File: src/rtl/mem_xfer_pkg.sv
// Shared types and helpers for the memory transfer unit.
package mem_xfer_pkg;

  localparam int unsigned DATA_W = 32;
  localparam int unsigned BE_W   = DATA_W / 8;

  // Access size encoding; the reserved code 3 behaves as a word.
  typedef enum logic [1:0] {
    SZ_B = 2'd0,
    SZ_H = 2'd1,
    SZ_W = 2'd2
  } size_e;

  typedef enum logic [1:0] {
    IDLE = 2'd0,
    REQ  = 2'd1,
    DONE = 2'd2
  } state_e;

  // True when the low address bits do not suit the access size.
  function automatic logic is_misaligned(input logic [1:0] size, input logic [1:0] ofs);
    logic mis;
    case (size)
      SZ_B:    mis = 1'b0;
      SZ_H:    mis = ofs[0];
      default: mis = (ofs != 2'b00);
    endcase
    return mis;
  endfunction

endpackage

File: src/rtl/mem_xfer_unit_align.sv
// Byte-lane steering: enables, write replication, read extraction and extension.
module mem_lane_align
  import mem_xfer_pkg::*;
(
  input  logic [1:0]        size_i,
  input  logic              sgn_i,
  input  logic [1:0]        ofs_i,
  input  logic [DATA_W-1:0] wdata_i,
  input  logic [DATA_W-1:0] rdata_i,
  output logic [BE_W-1:0]   be_o,
  output logic [DATA_W-1:0] wdata_o,
  output logic [DATA_W-1:0] rdata_o
);

  logic [7:0]  rbyte;
  logic [15:0] rhalf;

  // Pick the addressed byte and half out of the returned word.
  always_comb begin
    rbyte = rdata_i[7:0];
    case (ofs_i)
      2'd0:    rbyte = rdata_i[7:0];
      2'd1:    rbyte = rdata_i[15:8];
      2'd2:    rbyte = rdata_i[23:16];
      default: rbyte = rdata_i[31:24];
    endcase
    rhalf = ofs_i[1] ? rdata_i[31:16] : rdata_i[15:0];
  end

  // Lane enables, replicated write data and extended read data per size.
  always_comb begin
    be_o    = 4'b1111;
    wdata_o = wdata_i;
    rdata_o = rdata_i;
    case (size_i)
      SZ_B: begin
        be_o    = 4'b0001 << ofs_i;
        wdata_o = {4{wdata_i[7:0]}};
        rdata_o = {{24{sgn_i & rbyte[7]}}, rbyte};
      end
      SZ_H: begin
        be_o    = ofs_i[1] ? 4'b1100 : 4'b0011;
        wdata_o = {2{wdata_i[15:0]}};
        rdata_o = {{16{sgn_i & rhalf[15]}}, rhalf};
      end
      default: begin
        be_o    = 4'b1111;
        wdata_o = wdata_i;
        rdata_o = rdata_i;
      end
    endcase
  end

endmodule

File: src/rtl/mem_xfer_unit.sv
// MAR/MDR load unit: latches a request, runs the MOV/MFC handshake with timeout,
// and aligns/extends read data into MDR.
module mem_xfer_unit
  import mem_xfer_pkg::*;
#(
  parameter int unsigned ADDR_W  = 32,
  parameter int unsigned TIMEOUT = 16
) (
  input  logic              CLK,
  input  logic              RSTn,
  input  logic              start,
  input  logic              rw,
  input  logic [1:0]        size,
  input  logic              sgn,
  input  logic [ADDR_W-1:0] addr_in,
  input  logic [DATA_W-1:0] wdata_in,
  output logic              mem_mov,
  output logic              mem_rw,
  output logic [ADDR_W-1:0] mem_addr,
  output logic [BE_W-1:0]   mem_be,
  output logic [DATA_W-1:0] mem_wdata,
  input  logic              mem_mfc,
  input  logic [DATA_W-1:0] mem_rdata,
  output logic              busy,
  output logic              done,
  output logic              err,
  output logic [ADDR_W-1:0] mar_q,
  output logic [DATA_W-1:0] mdr_q
);

  localparam int unsigned CNT_W = $clog2(TIMEOUT + 1);

  state_e            state_q;
  logic              rw_q;
  logic [1:0]        size_q;
  logic              sgn_q;
  logic [CNT_W-1:0]  cnt_q;
  logic [CNT_W-1:0]  cnt_d;
  logic              mov_q;
  logic              busy_q;
  logic              done_q;
  logic              err_q;

  logic [BE_W-1:0]   be_c;
  logic [DATA_W-1:0] wdata_c;
  logic [DATA_W-1:0] rdata_c;

  // Lane steering works only from latched request state.
  mem_lane_align u_align (
    .size_i  (size_q),
    .sgn_i   (sgn_q),
    .ofs_i   (mar_q[1:0]),
    .wdata_i (mdr_q),
    .rdata_i (mem_rdata),
    .be_o    (be_c),
    .wdata_o (wdata_c),
    .rdata_o (rdata_c)
  );

  assign cnt_d = cnt_q + CNT_W'(1);

  // Memory-side outputs are quiet unless a request is in flight.
  assign mem_mov   = mov_q;
  assign mem_rw    = rw_q;
  assign mem_addr  = {mar_q[ADDR_W-1:2], 2'b00};
  assign mem_be    = mov_q ? be_c : '0;
  assign mem_wdata = mov_q ? wdata_c : '0;
  assign busy      = busy_q;
  assign done      = done_q;
  assign err       = err_q;

  // Transfer FSM with its datapath registers.
  always_ff @(posedge CLK) begin
    if (!RSTn) begin
      state_q <= IDLE;
      mar_q   <= '0;
      mdr_q   <= '0;
      rw_q    <= 1'b0;
      size_q  <= 2'b00;
      sgn_q   <= 1'b0;
      cnt_q   <= '0;
      mov_q   <= 1'b0;
      busy_q  <= 1'b0;
      done_q  <= 1'b0;
      err_q   <= 1'b0;
    end else begin
      done_q <= 1'b0;
      case (state_q)
        IDLE: begin
          if (start) begin
            mar_q  <= addr_in;
            mdr_q  <= wdata_in;
            rw_q   <= rw;
            size_q <= size;
            sgn_q  <= sgn;
            cnt_q  <= '0;
            busy_q <= 1'b1;
            if (is_misaligned(size, addr_in[1:0])) begin
              state_q <= DONE;
              done_q  <= 1'b1;
              err_q   <= 1'b1;
            end else begin
              state_q <= REQ;
              mov_q   <= 1'b1;
              err_q   <= 1'b0;
            end
          end
        end
        REQ: begin
          cnt_q <= cnt_d;
          if (mem_mfc) begin
            if (rw_q) begin
              mdr_q <= rdata_c;
            end
            state_q <= DONE;
            mov_q   <= 1'b0;
            done_q  <= 1'b1;
            err_q   <= 1'b0;
          end else if (cnt_q == CNT_W'(TIMEOUT - 1)) begin
            state_q <= DONE;
            mov_q   <= 1'b0;
            done_q  <= 1'b1;
            err_q   <= 1'b1;
          end
        end
        DONE: begin
          state_q <= IDLE;
          busy_q  <= 1'b0;
          err_q   <= 1'b0;
        end
        default: begin
          state_q <= IDLE;
          mov_q   <= 1'b0;
          busy_q  <= 1'b0;
          err_q   <= 1'b0;
        end
      endcase
    end
  end

endmodule

File: config.mk
export PLATFORM = ihp-sg13g2
export DESIGN_NAME = mem_xfer_unit
export DESIGN_NICKNAME = d
export VERILOG_FILES = /design/src/rtl/mem_xfer_pkg.sv /design/src/rtl/mem_xfer_unit_align.sv /design/src/rtl/mem_xfer_unit.sv
export SDC_FILE = /design/constraint.sdc
export NUM_CORES = 1
export LEC_CHECK = 0
export BUFFER_PORTS_ARGS = -buffer_cell sg13g2_buf_2
export CORE_MARGIN = 18
export CORE_UTILIZATION = 46
export DETAILED_ROUTE_END_ITERATION = 6
export PLACE_DENSITY_LB_ADDON = 0.2
export SETUP_SLACK_MARGIN = 0.15
export SLEW_MARGIN = 25
export SYNTH_ARGS = -nofsm -noshare
export SYNTH_HDL_FRONTEND = slang
export SYNTH_SLANG_ARGS = --single-unit
File: constraint.sdc
create_clock -name CLK -period 1.3 [get_ports CLK]
set_clock_uncertainty 0.2 [all_clocks]
set_input_delay 0.26 -clock CLK [delete_from_list [all_inputs] [get_ports CLK]]
set_output_delay 0.26 -clock CLK [all_outputs]
set_load 0.03 [all_outputs]
# Word level (Yosys, flattened, before mapping)
# Index checks and enable logic that the tools add are counted.
# op_classes
magnitude_cmp	0
muxes	39
mul	0
addsub	1
reduce_logical	12
eq_ne	12
n_shift	1
n_div	0
n_bitwise	4
# ops
operator	n
case mux 32 bit (2 select lines)	3
two-way mux 32 bit	4
case mux 8 bit (3 select lines)	1
two-way mux 16 bit	1
two-way mux 1 bit	15
case mux 5 bit (2 select lines)	1
equality test 2 x 1 -> 1 bit (second input constant)	4
logical NOT 2 bit	4
two-way mux 2 bit	4
two-way mux 4 bit	2
inequality test 2 bit (second input constant)	4
case mux 1 bit (2 select lines)	4
case mux 4 bit (2 select lines)	1
AND reduction 2 bit	4
AND reduction 4 bit	2
adder 5 x 1 -> 5 bit (second input constant)	1
equality test 5 x 4 -> 1 bit (second input constant)	1
two-way mux 5 bit	1
equality test 2 bit (second input constant)	2
case mux 2 bit (2 select lines)	1
nonzero test 2 bit	2
left shift 1 x 2 -> 4 bit (first input constant)	1
inequality test 3 bit (second input constant)	1
case mux 1 bit (3 select lines)	1
2 further kinds	4
# word_totals
regBits	79
mem_bits_ro	0
mem_count	0
in_bits	104
latch_bits	0
ramBits	0

# Logic depth before layout (Yosys ltp)
# Gate-level depths: netlist (run 1).
# depth
ltp_word	8
mapped_depth	7

# Modules after synthesis
# Synthesis (run 1) repeated with hierarchy kept, for this count alone.
# unflattened
cells_unflattened	673
hier_area_um2	10119.9
# by_module_without_submodules
mod	instances	seq_area_each_um2	cells_per_inst	area_each_um2
mem_xfer_unit	1	3870.1	478	8112.0
mem_lane_align	1	0.0	195	2007.9

# Worst setup path after synthesis (run 1)
# OpenSTA, ideal clock, no wires.
# synth_path
path_type	reg2out
from	reg mar_q[0]
to	out mem_be[2]
slack_ps	-77
arrival_time_ps	917
path_stages_with_launch	7
n_path_buf	3
cell_sequence	dfrbpq_1 buf_2 nand2b_1 buf_2 buf_4 a21oi_1 nor2b_1
# synth_via
elab_chain_cells	3
# synth_lines
item	line	source
from (decl)	mem_xfer_unit.sv:27	output logic [ADDR_W-1:0] mar_q,
from (signal assigned)	mem_xfer_unit.sv:91	mar_q <= addr_in;
left shift 1 x 2 -> 4 bit	mem_xfer_unit_align.sv:37	be_o = 4'b0001 << ofs_i;
case mux 4 bit (2 select lines)	mem_xfer_unit_align.sv:35	case (size_i)
two-way mux 4 bit	mem_xfer_unit.sv:66	assign mem_be = mov_q ? be_c : '0;
to (decl)	mem_xfer_unit.sv:20	output logic [BE_W-1:0] mem_be,
# No other way between the ends.

# Worst setup path after layout (run 1)
# layout_path
from	reg size_q[0]
to	out mem_wdata[12]
# layout_via
elab_chain_cells	3
# layout_lines
item	line	source
from (decl)	mem_xfer_unit.sv:35	logic [1:0] size_q;
from (signal assigned)	mem_xfer_unit.sv:94	size_q <= size;
equality test 2 x 1 -> 1 bit / logical NOT 2 bit (equally long branches)	mem_xfer_unit_align.sv:35	
case mux 32 bit (2 select lines) *	mem_xfer_unit_align.sv:35	
two-way mux 32 bit *	mem_xfer_unit.sv:67	assign mem_wdata = mov_q ? wdata_c : '0;
to (decl)	mem_xfer_unit.sv:21	output logic [DATA_W-1:0] mem_wdata,
# Mark *: on every way between the ends. The rest lies on a longest branch, timed or not.

==> results.ini, run 1 <==
[cts]
max-clock-path-buffers=2
cts_buffers=17
cts_sinks=79
cts_tree=done
root_buffer=buf_8
cts.reportedPaths.clkPinSlew_ps=30
htreeDepth=4
clk_latency_ps=300

[grt]
grt_overflow=0
grt_max_degree=17
grtUsageTotal_pct=13.0
grt_pass1_vias=6465
grt_first_pass_wirelength_um=48300
antenna_found_initial=0

[worst_setup_path]
r2r_setup_slack_ps=-270
critPathRequiredTime_ps=840
path_class=reg -> out
critPathMaxFanout=8
worstPathArrival_ps=1120
critPathLaunchType=flip-flop
end_kind=output pin

[routing]
ant_nets=0
drt_iter0_markers=630
dr.pass1.iters=5
drc=0
dr_total_vias=6776
routed_via_density=5.91
wl_per_cell_um=30.2
drt-total-wl_um=34600

[logic_synthesis]
syn_avg_cell_area_sq_um=14.6
synth_area_sq_um=9620
synth-seq-cells=79
seq_area_frac_synth_pct=40.2
synth_simple_gate_area_share_pct=27.1
synth.mux.area_fraction_pct=5.51
synth_comb_area_leader=simple AND/OR/NAND/NOR gates
synth_xor_area_share_pct=0
synth_flop_cell=dfrbpq_1
ys_types=34
postSynthCellCount=659
yosysWarnings=1
synth_compound_area_share_pct=16.9

[placed_design]
io_buffers=238
place_inst=1008
gp_congestion=0.583
dp_hpwl_um=23600
dpl_worst_slack_ps=-148

[die]
design.die.area_sq_um=32600
chipHeight_um=181
core_sq_um=20700
rows=38
io_pins=241
dieWidth_um=181
nWellTaps=0
initial_core_util_pct=46.5

[finish]
area_growth_pct=81.4
n_fill_cell=667
antenna_cells=0
fin_cells=1146
final_layout_size_suffix_gt1_share_pct=46.2
fin_nets=1237

[power]
pwr_density_cell_nw_per_um2=497
p_leak_nw=435
peakVddDrop_mv=8.51
p_total_mw=8.68

[flow_run]
cap_viol_max_count=0

[sta]
tightest_slew_ps=243
hold_slack_ps=14.5
drv_fanout=1
setup_slack_ps=-283
hold_viol=0
min_period_over_period_pct=122
fmax_ghz=0.632
finalSetupTns_ps=-11480
relSlewSlack_pct=90.3
drv_slew=0
fin_crit_ps=1580
setup_viol=81
rsz0062_at_grt=yes

[outcome]
violations=fanout limit, setup timing
status=finished with violations

[worst_hold_path]
hold_path.class=in -> reg

-- placed cells by master (no fill, tap or decap), drive strengths merged --
cell	count
nor2b	33
tiehi	79
nand2b	7
or2	8
nand3b	8
mux4	2
dlygate4sd3	58
and3	1
mux2	25
a221oi	33
nand2	121
nor2	15
a22oi	10
tielo	2
or3	8
buf	442
and4	9
and2	48
dfrbpq	79
nand3	37
a21oi	56
inv	7
o21ai	57
nor3	1
-- flip-flops by register name, summed over array words and instances, names as in the netlist --
signal / count
busy: 1
cnt_q: 5
done: 1
err: 1
mar_q: 32
mdr_q: 32
mem_mov: 1
mem_rw: 1
sgn_q: 1
size_q: 2
state_q: 2
-- cell usage after synthesis, types with 2 or more instances --
master      n  share of area (%)
dfrbpq_1   79                 40
mux4_1      2               0.79
o21ai_1    57                5.4
nand2_1   110                8.3
buf_8       7                1.7
or2_1       8               0.75
nand3b_1    8                1.1
or3_1       8                1.1
nand3_1    37                3.5
buf_1      54                4.1
inv_1       5               0.28
a22oi_1    10                1.1
and4_1      9                1.4
and2_1     48                4.5
a21oi_2     2               0.30
a221oi_1   33                5.0
nor2b_1    32                3.0
nand2_2    11                1.2
nor2_1     14                1.1
mux2_1     25                4.7
nand2b_1    6               0.57
a21oi_1    54                5.1
buf_2      21                2.0
buf_4       9                1.4
-- final timing paths --
kind                                              from                endpoint  cells past startpoint
worst max register to register  size_q[0]$_SDFFE_PN0P_  mdr_q[10]$_SDFFE_PN0P_                     11
worst min-delay path                      wdata_in[21]  mdr_q[21]$_SDFFE_PN0P_                      3
worst max-delay path            size_q[0]$_SDFFE_PN0P_           mem_wdata[12]                      6
worst min register to register   cnt_q[4]$_SDFFE_PN0P_   cnt_q[4]$_SDFFE_PN0P_                      2
-- cell families after synthesis --
kind of cell / Yosys count
AOI/OAI and AO/OA: 156
muxes: 27
buffers and inverters: 99
other: 2
DFF: 79
and+or+nand+nor: 296
-- critical path, stage by stage (launching register included) --
cell and delay (ps):
dfrbpq_2 190, buf_8 90, nor2_2 90, buf_8 110
mux2_1 160, and2_2 100, buf_8 90
-- area by class of cell --
type	count	area, sq um	share of cell area (%)
timing repair buffer	469	6810	39.0
multi-input combinational	479	5220	29.9
sequential	79	3930	22.5
clock buffer	31	851	4.88
tie	81	588	3.37
inverter	6	41.7	0.239
clock inverter	1	5.44	0.0312
-- per-layer routing --
metal / up-vias / track usage (%) / wire, um
Metal5: - / 0 / 0
Metal4: 0 / 1.14 / 3130
Metal3: 434 / 18.3 / 13500
Metal2: 3137 / 34.6 / 18000
Metal1: 3205 / - / -
-- power breakdown --
part | internal [mW] | total (mW) | switching [mW]
Sequential | 3.54 | 3.66 | 0.128
Clock | 1.96 | 2.82 | 0.861
Combinational | 1.17 | 2.19 | 1.02
Total | 6.67 | 8.68 | 2.01
-- what timing repair did --
item | CTS | global route
endpoints found under the hold margin | 52 | 0
setup endpoints to repair | 113 | 143
resized for setup | 217 | 139
hold buffers | 58 | 0
setup buffers | 31 | 17
pin swaps | 34 | 65
-- metrics by stage --
step	cell area (sq um)	utilization, %
finish	17400	84.3
floorplan	10400	-
detailed placement	12800	62.1
CTS	16400	79.2
global placement	12800	62.1
global route	17400	84.3
No activity file was read; power rests on OpenSTA's default activity.
==> inputs of run 2 (changes only) <==
--- a/config.mk
+++ b/config.mk
@@ -7,5 +7,7 @@
 export LEC_CHECK = 0
+export ABC_AREA = 1
+export ABC_CLOCK_PERIOD_IN_PS = 1300
 export BUFFER_PORTS_ARGS = -buffer_cell sg13g2_buf_2
 export CORE_MARGIN = 18
-export CORE_UTILIZATION = 46
+export CORE_UTILIZATION = 45
 export DETAILED_ROUTE_END_ITERATION = 6
==> constraint.sdc (replaced) <==
create_clock -name CLK -period 1.3 [get_ports CLK]
set_clock_uncertainty 0.2 [all_clocks]
set_input_delay 0.065 -clock CLK [delete_from_list [all_inputs] [get_ports CLK]]
set_output_delay 0.065 -clock CLK [all_outputs]
set_load 0.03 [all_outputs]
==> run 2 against run 1 <==
Compared with the run above:
- worst setup slack improved by 210 ps
- largest power group unchanged
- synthesized area fell by 8.4%
- critical path depth grew 1
- total power is 3.1% lower
- the run still ends with fanout limit, setup timing unresolved
- critical endpoint is now mem_wdata[28]
- highest routed layer is now Metal5
==> results.ini, run 2 <==
[die]
chipHeight_um=176  ; was 181 um
rows=36  ; was 38
nWellTaps=0  ; unchanged
dieWidth_um=176  ; was 181 um
io_pins=241  ; unchanged
initial_core_util_pct=46.4  ; was 46.5%
core_sq_um=19000  ; was 20700 sq um
design.die.area_sq_um=31000  ; was 32600 sq um

[power]
p_total_mw=8.40  ; was 8.68 mW
p_leak_nw=386  ; was 435 nW
pwr_density_cell_nw_per_um2=537  ; was 497 nW/um^2
peakVddDrop_mv=21.4  ; was 8.51 mV

[worst_setup_path]
cp-startpoint=size_q[1]$_SDFFE_PN0P_  ; was size_q[0]$_SDFFE_PN0P_
critPathTopFamily=buffers and inverters  ; unchanged
r2r_setup_slack_ps=-50  ; was -270 ps
end_kind=output pin  ; unchanged
max_stage_delay_ps=220  ; was 190 ps
path_class=reg -> out  ; unchanged
crit_chain=inv_4 > buf_8 > nand2_2 > nor2_2 > a221oi_1 > nor2_1 > buf_2  ; was buf_8 > nor2_2 > buf_8 > mux2_1 > and2_2 > buf_8
critPathLaunchType=flip-flop  ; unchanged
worstPathArrival_ps=1110  ; was 1120 ps
critPathRequiredTime_ps=1030  ; was 840 ps
reg2reg_depth=10  ; was 11
critPathMaxFanout=6  ; was 8
rr_endpoint=mdr_q[6]$_SDFFE_PN0P_  ; was mdr_q[10]$_SDFFE_PN0P_
slowest_stage=dfrbpq_2  ; unchanged
r2r_start=size_q[0]$_SDFFE_PN0P_  ; unchanged
worst-path-buf-inv=3  ; unchanged

[sta]
tightest_slew_ps=212  ; was 243 ps
setup_slack_ps=-71.9  ; was -283 ps
fmax_ghz=0.729  ; was 0.632 GHz
drv_fanout=1  ; unchanged
hold_viol=0  ; unchanged
min_period_over_period_pct=106  ; was 122%
hold_slack_ps=71.7  ; was 14.5 ps
rsz0062_at_grt=yes  ; unchanged
fin_crit_ps=1370  ; was 1580 ps
setup_viol=36  ; was 81
finalSetupTns_ps=-1100  ; was -11480 ps
relSlewSlack_pct=91.5  ; was 90.3%
drv_slew=0  ; unchanged

[finish]
layout_common_cells=buf_2, dlygate4sd3_1, nand2_1  ; was buf_2, buf_8, buf_1
final_common_cell=buf_2  ; unchanged
antenna_cells=0  ; unchanged
final_layout_size_suffix_gt1_share_pct=38.9  ; was 46.2%
fin_nets=1250  ; was 1237
top_regs=mar_q x32, mdr_q x32, cnt_q x5  ; unchanged
area_growth_pct=77.5  ; was 81.4%
fin_area_sq_um=15600  ; was 17400 sq um

[logic_synthesis]
syn_avg_cell_area_sq_um=13.3  ; was 14.6 sq um
synth_area_leaders=dfrbpq_1, nand2_1, o21ai_1  ; unchanged
synth_flop_cell=dfrbpq_1  ; unchanged
yosysWarnings=1  ; unchanged
postSynthCellCount=661  ; was 659
yosys.area.top_type=dfrbpq_1  ; unchanged
synth-seq-cells=79  ; unchanged
yosysMostFrequentCell=nand2_1  ; unchanged
seq_area_frac_synth_pct=43.9  ; was 40.2%
synth_commonest_cells=nand2_1, o21ai_1, a21oi_1  ; was nand2_1, dfrbpq_1, o21ai_1
synth_area_sq_um=8810  ; was 9620 sq um
synth_top_cell_area_share_pct=43.9  ; was 40.2%
ys_types=26  ; was 34

[cts]
root_buffer=buf_8  ; unchanged
cts_sinks=79  ; unchanged
cts_tree=done  ; unchanged
cts.reportedPaths.clkPinSlew_ps=30  ; about the same
cts_buffers=17  ; unchanged
clk_latency_ps=300  ; about the same
htreeDepth=4  ; unchanged
max-clock-path-buffers=2  ; unchanged

[routing]
dr.pass1.iters=5  ; unchanged
routed_via_density=5.29  ; was 5.91
drt-total-wl_um=30000  ; was 34600 um
wl_per_cell_um=25.9  ; was 30.2 um
drt_iter0_markers=405  ; was 630
drc=0  ; unchanged
dr_total_vias=6121  ; was 6776
ant_nets=0  ; unchanged

[grt]
antenna_found_initial=0  ; unchanged
grtUsagemetal3_pct=17.9  ; was 18.3%
top_usage_layer=Metal2  ; unchanged
use_metal2_pct=32.3  ; was 34.6%
grt_first_pass_wirelength_um=43000  ; was 48300 um
grtUsagemetal4_pct=0.745  ; was 1.14%
grtUsageTotal_pct=12.3  ; was 13.0%
grt_overflow=0  ; unchanged
grt_pass1_vias=6012  ; was 6465
grt_max_degree=17  ; unchanged

[worst_hold_path]
hp-start=cnt_q[4]$_SDFFE_PN0P_  ; was wdata_in[21]
min_to=cnt_q[4]$_SDFFE_PN0P_  ; was mdr_q[21]$_SDFFE_PN0P_
min_path_cells=1  ; was 3
hold_path.class=reg -> reg  ; was in -> reg

[placed_design]
io_buffers=238  ; unchanged
gp_congestion=0.545  ; was 0.583
dp_hpwl_um=20400  ; was 23600 um
post_dp_cell_area_sq_um=11600  ; was 12800 sq um
dpl_worst_slack_ps=-18.3  ; was -148 ps

[outcome]
status=finished with violations  ; unchanged
violations=fanout limit, setup timing  ; unchanged

[flow_run]
cap_viol_max_count=0  ; unchanged

run 2: changes by cell type after synthesis, moves of 27 or more:
cell / before / now
a21oi_1: 54 / 81
and2_1: 48 / 1
inv_1: 5 / 63
o21ai_1: 57 / 90
run 2: where the power goes:
group	internal (mW)	switching, mW
Sequential	3.55	0.131
Combinational	0.872	1.01
Clock	1.95	0.883
run 2: per-layer routing:
| layer | vias up | part of all wire [%] | wire [um] |
|---|---|---|---|
| Metal5 | - | 0.15 | 45 |
| Metal1 | 3094 | - | - |
| Metal3 | 235 | 41 | 12200 |
| Metal4 | 3 | 5.8 | 1740 |
| Metal2 | 2789 | 54 | 16000 |
run 2: logic make-up after synthesis:
family	synth area share [%]
flip-flops	43.9
AND/OR/NAND/NOR	21.4
buffers and inverters	12.8
other	0.165
AO/OA/AOI/OAI	21.7
run 2: repair_timing:
action | 4_1_cts | 5_1_grt
pin swaps | 9 | 28
gates resized for setup | 98 | 93
hold endpoints to repair | 78 | 0
endpoints found under the setup margin | 103 | 104
hold buffers | 103 | 0
setup buffers | 22 | 25
run 2: cell type report:
class	instances	area, sq um
clock buffer	30	844
clock inverter	1	5.44
fill	706	3360
inverter	69	439
multi-input combinational	435	4130
sequential	79	3880
tie	81	588
timing repair buffer	463	5750
run 2: worst max-delay path by stage:
stage | endpoint | slack (ps) | cells past startpoint
2_1_floorplan | mdr_q[23]$_SDFFE_PN0P_ | 20 | 10
6_report | mem_wdata[28] | -70 | 7
5_1_grt | mem_wdata[12] | -130 | 7
3_5_place_dp | mdr_q[19]$_SDFFE_PN0P_ | -20 | 10
4_1_cts | mem_wdata[18] | -40 | 5
3_3_place_gp | mdr_q[9]$_SDFFE_PN0P_ | 7 | 8
run 2: through the flow:
| step | utilization (%) | std cells |
|---|---|---|
| final | 82.3 | 1158 |
| after global routing | 82.3 | 1158 |
| after CTS | 78.0 | 1133 |
| after detailed placement | 61.2 | 977 |
| after global placement | 61.2 | 977 |
| after floorplan | - | 740 |
==> inputs of run 3 (changes only) <==
- ABC_CLOCK_PERIOD_IN_PS: 1300 -> 1650
- CORE_UTILIZATION: 45 -> 53
- clock period: 1.3 -> 1.65 ns (I/O delays scaled with it)
==> run 3 against run 2 <==
Compared with the run above:
- the run ends with fanout limit unresolved
- via count increased by 6.5%
- hold slack improved by 21 ps
- non-clock buffer count decreased by 29
- total power decreased by 35%
- largest power group unchanged
==> results.ini, run 3 (same netlist as run 2, synthesis figures left out) <==
[outcome]
status=finished with violations  ; unchanged
violations=fanout limit  ; was fanout limit, setup timing

[routing]
routed_via_density=5.84  ; was 5.29
drt-total-wl_um=31400  ; was 30000 um
dr.pass1.iters=5  ; unchanged
dr_total_vias=6518  ; was 6121
drc=0  ; unchanged
drt_iter0_markers=809  ; was 405
ant_nets=0  ; unchanged
wl_per_cell_um=28.1  ; was 25.9 um

[grt]
grt_overflow=0  ; unchanged
grt_first_pass_wirelength_um=44500  ; was 43000 um
grtUsageTotal_pct=14.8  ; was 12.3%
grt_pass1_vias=6066  ; was 6012
grt_max_degree=17  ; unchanged
antenna_found_initial=0  ; unchanged

[power]
clkPwrFrac_pct=22.9  ; was 33.8%
comb_power_share_pct=23.7  ; was 22.4%
p_int_mw=4.06  ; was 6.38 mW
pwr_density_cell_nw_per_um2=392  ; was 537 nW/um^2
switching_share_pct=25.6  ; was 24.1%
p_leak_nw=278  ; was 386 nW
switching_power_mw=1.39  ; was 2.02 mW
peakVddDrop_mv=6.85  ; was 21.4 mV
seqPwrFrac_pct=53.4  ; was 43.8%
p_total_mw=5.45  ; was 8.40 mW

[cts]
htreeDepth=4  ; unchanged
max-clock-path-buffers=2  ; unchanged
cts_buffers=17  ; unchanged
cts_sinks=79  ; unchanged
clk_latency_ps=340  ; was 300 ps
cts.reportedPaths.clkPinSlew_ps=30  ; about the same
root_buffer=buf_4  ; was buf_8
cts_tree=done  ; unchanged

[die]
dieWidth_um=165  ; was 176 um
core_sq_um=16000  ; was 19000 sq um
chipHeight_um=165  ; was 176 um
io_pins=241  ; unchanged
rows=33  ; was 36
nWellTaps=0  ; unchanged
design.die.area_sq_um=27200  ; was 31000 sq um
initial_core_util_pct=54.9  ; was 46.4%

[placed_design]
io_buffers=238  ; unchanged
post_dp_cell_area_sq_um=11300  ; was 11600 sq um
place_inst=969  ; was 977
dp_hpwl_um=21100  ; was 20400 um
dpl_worst_slack_ps=68.7  ; was -18.3 ps
gp_congestion=0.585  ; was 0.545

[worst_setup_path]
crit_top_cell=buf_2
path_class=reg -> out  ; unchanged
crit_chain=buf_2 > nor2_2 > buf_8 > a221oi_1 > nor2_1 > buf_2  ; was inv_4 > buf_8 > nand2_2 > nor2_2 > a221oi_1 > nor2_1 > buf_2
critPathLaunchType=flip-flop  ; unchanged
critPathMaxFanout=8  ; was 6
reg2reg_depth=9  ; was 10
slowest_stage=dfrbpq_2  ; unchanged
critPathRequiredTime_ps=1370  ; was 1030 ps
worst-path-stages=6  ; was 7
end_kind=output pin  ; unchanged
critPathTopFamily=buffers and inverters  ; unchanged
worstPathArrival_ps=1240  ; was 1110 ps
worst-path-buf-inv=3  ; unchanged
max_stage_delay_ps=240  ; was 220 ps

[sta]
relSlewSlack_pct=86.3  ; was 91.5%
fmax_ghz=0.656
drv_fanout=1  ; unchanged
rsz0062_at_grt=yes  ; unchanged
hold_viol=0  ; unchanged
setup_viol=0  ; was 36
setup_slack_ps=125  ; was -71.9 ps
tightest_slew_ps=343  ; was 212 ps
min_period_over_period_pct=92.4
drv_slew=0  ; unchanged
finalSetupTns_ps=0  ; was -1100 ps
hold_slack_ps=92.7  ; was 71.7 ps
fin_crit_ps=1530

[worst_hold_path]
hold_path.class=reg -> reg  ; unchanged
min_path_cells=2  ; was 1

[finish]
area_growth_pct=58.0  ; was 77.5%
top_regs=mar_q x32, mdr_q x32, cnt_q x5  ; unchanged
fin_nets=1221  ; was 1250
final_common_cell=buf_2  ; unchanged
final_layout_size_suffix_gt1_share_pct=31.5  ; was 38.9%
layout_common_cells=buf_2, nand2_1, dlygate4sd3_1  ; was buf_2, dlygate4sd3_1, nand2_1
n_fill_cell=517  ; was 706
antenna_cells=0  ; unchanged
fin_area_sq_um=13900  ; was 15600 sq um
fin_cells=1116  ; was 1158
post-route-util_pct=86.8  ; was 82.3%

[flow_run]
cap_viol_max_count=0  ; unchanged

run 3: changes by cell type in the layout (fill, tap and decap cells not counted), sizes merged:
cell         change
buf             -43
dlygate4sd3      +1
run 3: area by class of cell:
class	count	area, sq um	area share (%)
clock inverters	1	5.44	0.0391
repair buffers	434	4750	34.1
multi-input cells	435	3910	28.1
tie cells	81	588	4.22
clock buffers	17	392	2.81
inverters	69	406	2.92
flip-flops and latches	79	3880	27.9
run 3: final timing paths:
path | slack, ps | from | endpoint
hold / removal | 90 | busy$_SDFFE_PN0P_ | busy$_SDFFE_PN0P_
setup reg to reg | 170 | size_q[1]$_SDFFE_PN0P_ | mdr_q[17]$_SDFFE_PN0P_
hold reg to reg | 90 | busy$_SDFFE_PN0P_ | busy$_SDFFE_PN0P_
setup / recovery | 120 | size_q[1]$_SDFFE_PN0P_ | mem_wdata[25]
run 3: metal layers:
metal / wire (um) / share of wire [%] / GRT usage, %
Metal2: 15800 / 50 / 40.3
Metal3: 12000 / 38 / 19.8
Metal4: 3510 / 11 / 1.47
Metal5: 99 / 0.32 / 0
run 3: timing repair:
item                                    CTS  global route
endpoints found under the setup margin   54            79
hold buffers                            104             0
pin swaps                                 0             9
setup buffers                             5            20
endpoints found under the hold margin    79             0
resized for setup                        40            45
run 3: worst min-delay path, cell delays in order (launching register included):
cell      delay [ps]
dfrbpq_1         180
nand2_1           40
nand2_1           40
run 3: power groups by stage:
stage          Sequential (mW)  Combinational, mW  Clock (mW)
2_1_floorplan             3.02              0.512           0
3_3_place_gp              2.92              0.970           0
3_5_place_dp              2.92              0.992           0
4_1_cts                   2.90               1.18        1.26
5_1_grt                   2.92               1.37        1.34
6_report                  2.91               1.29        1.25
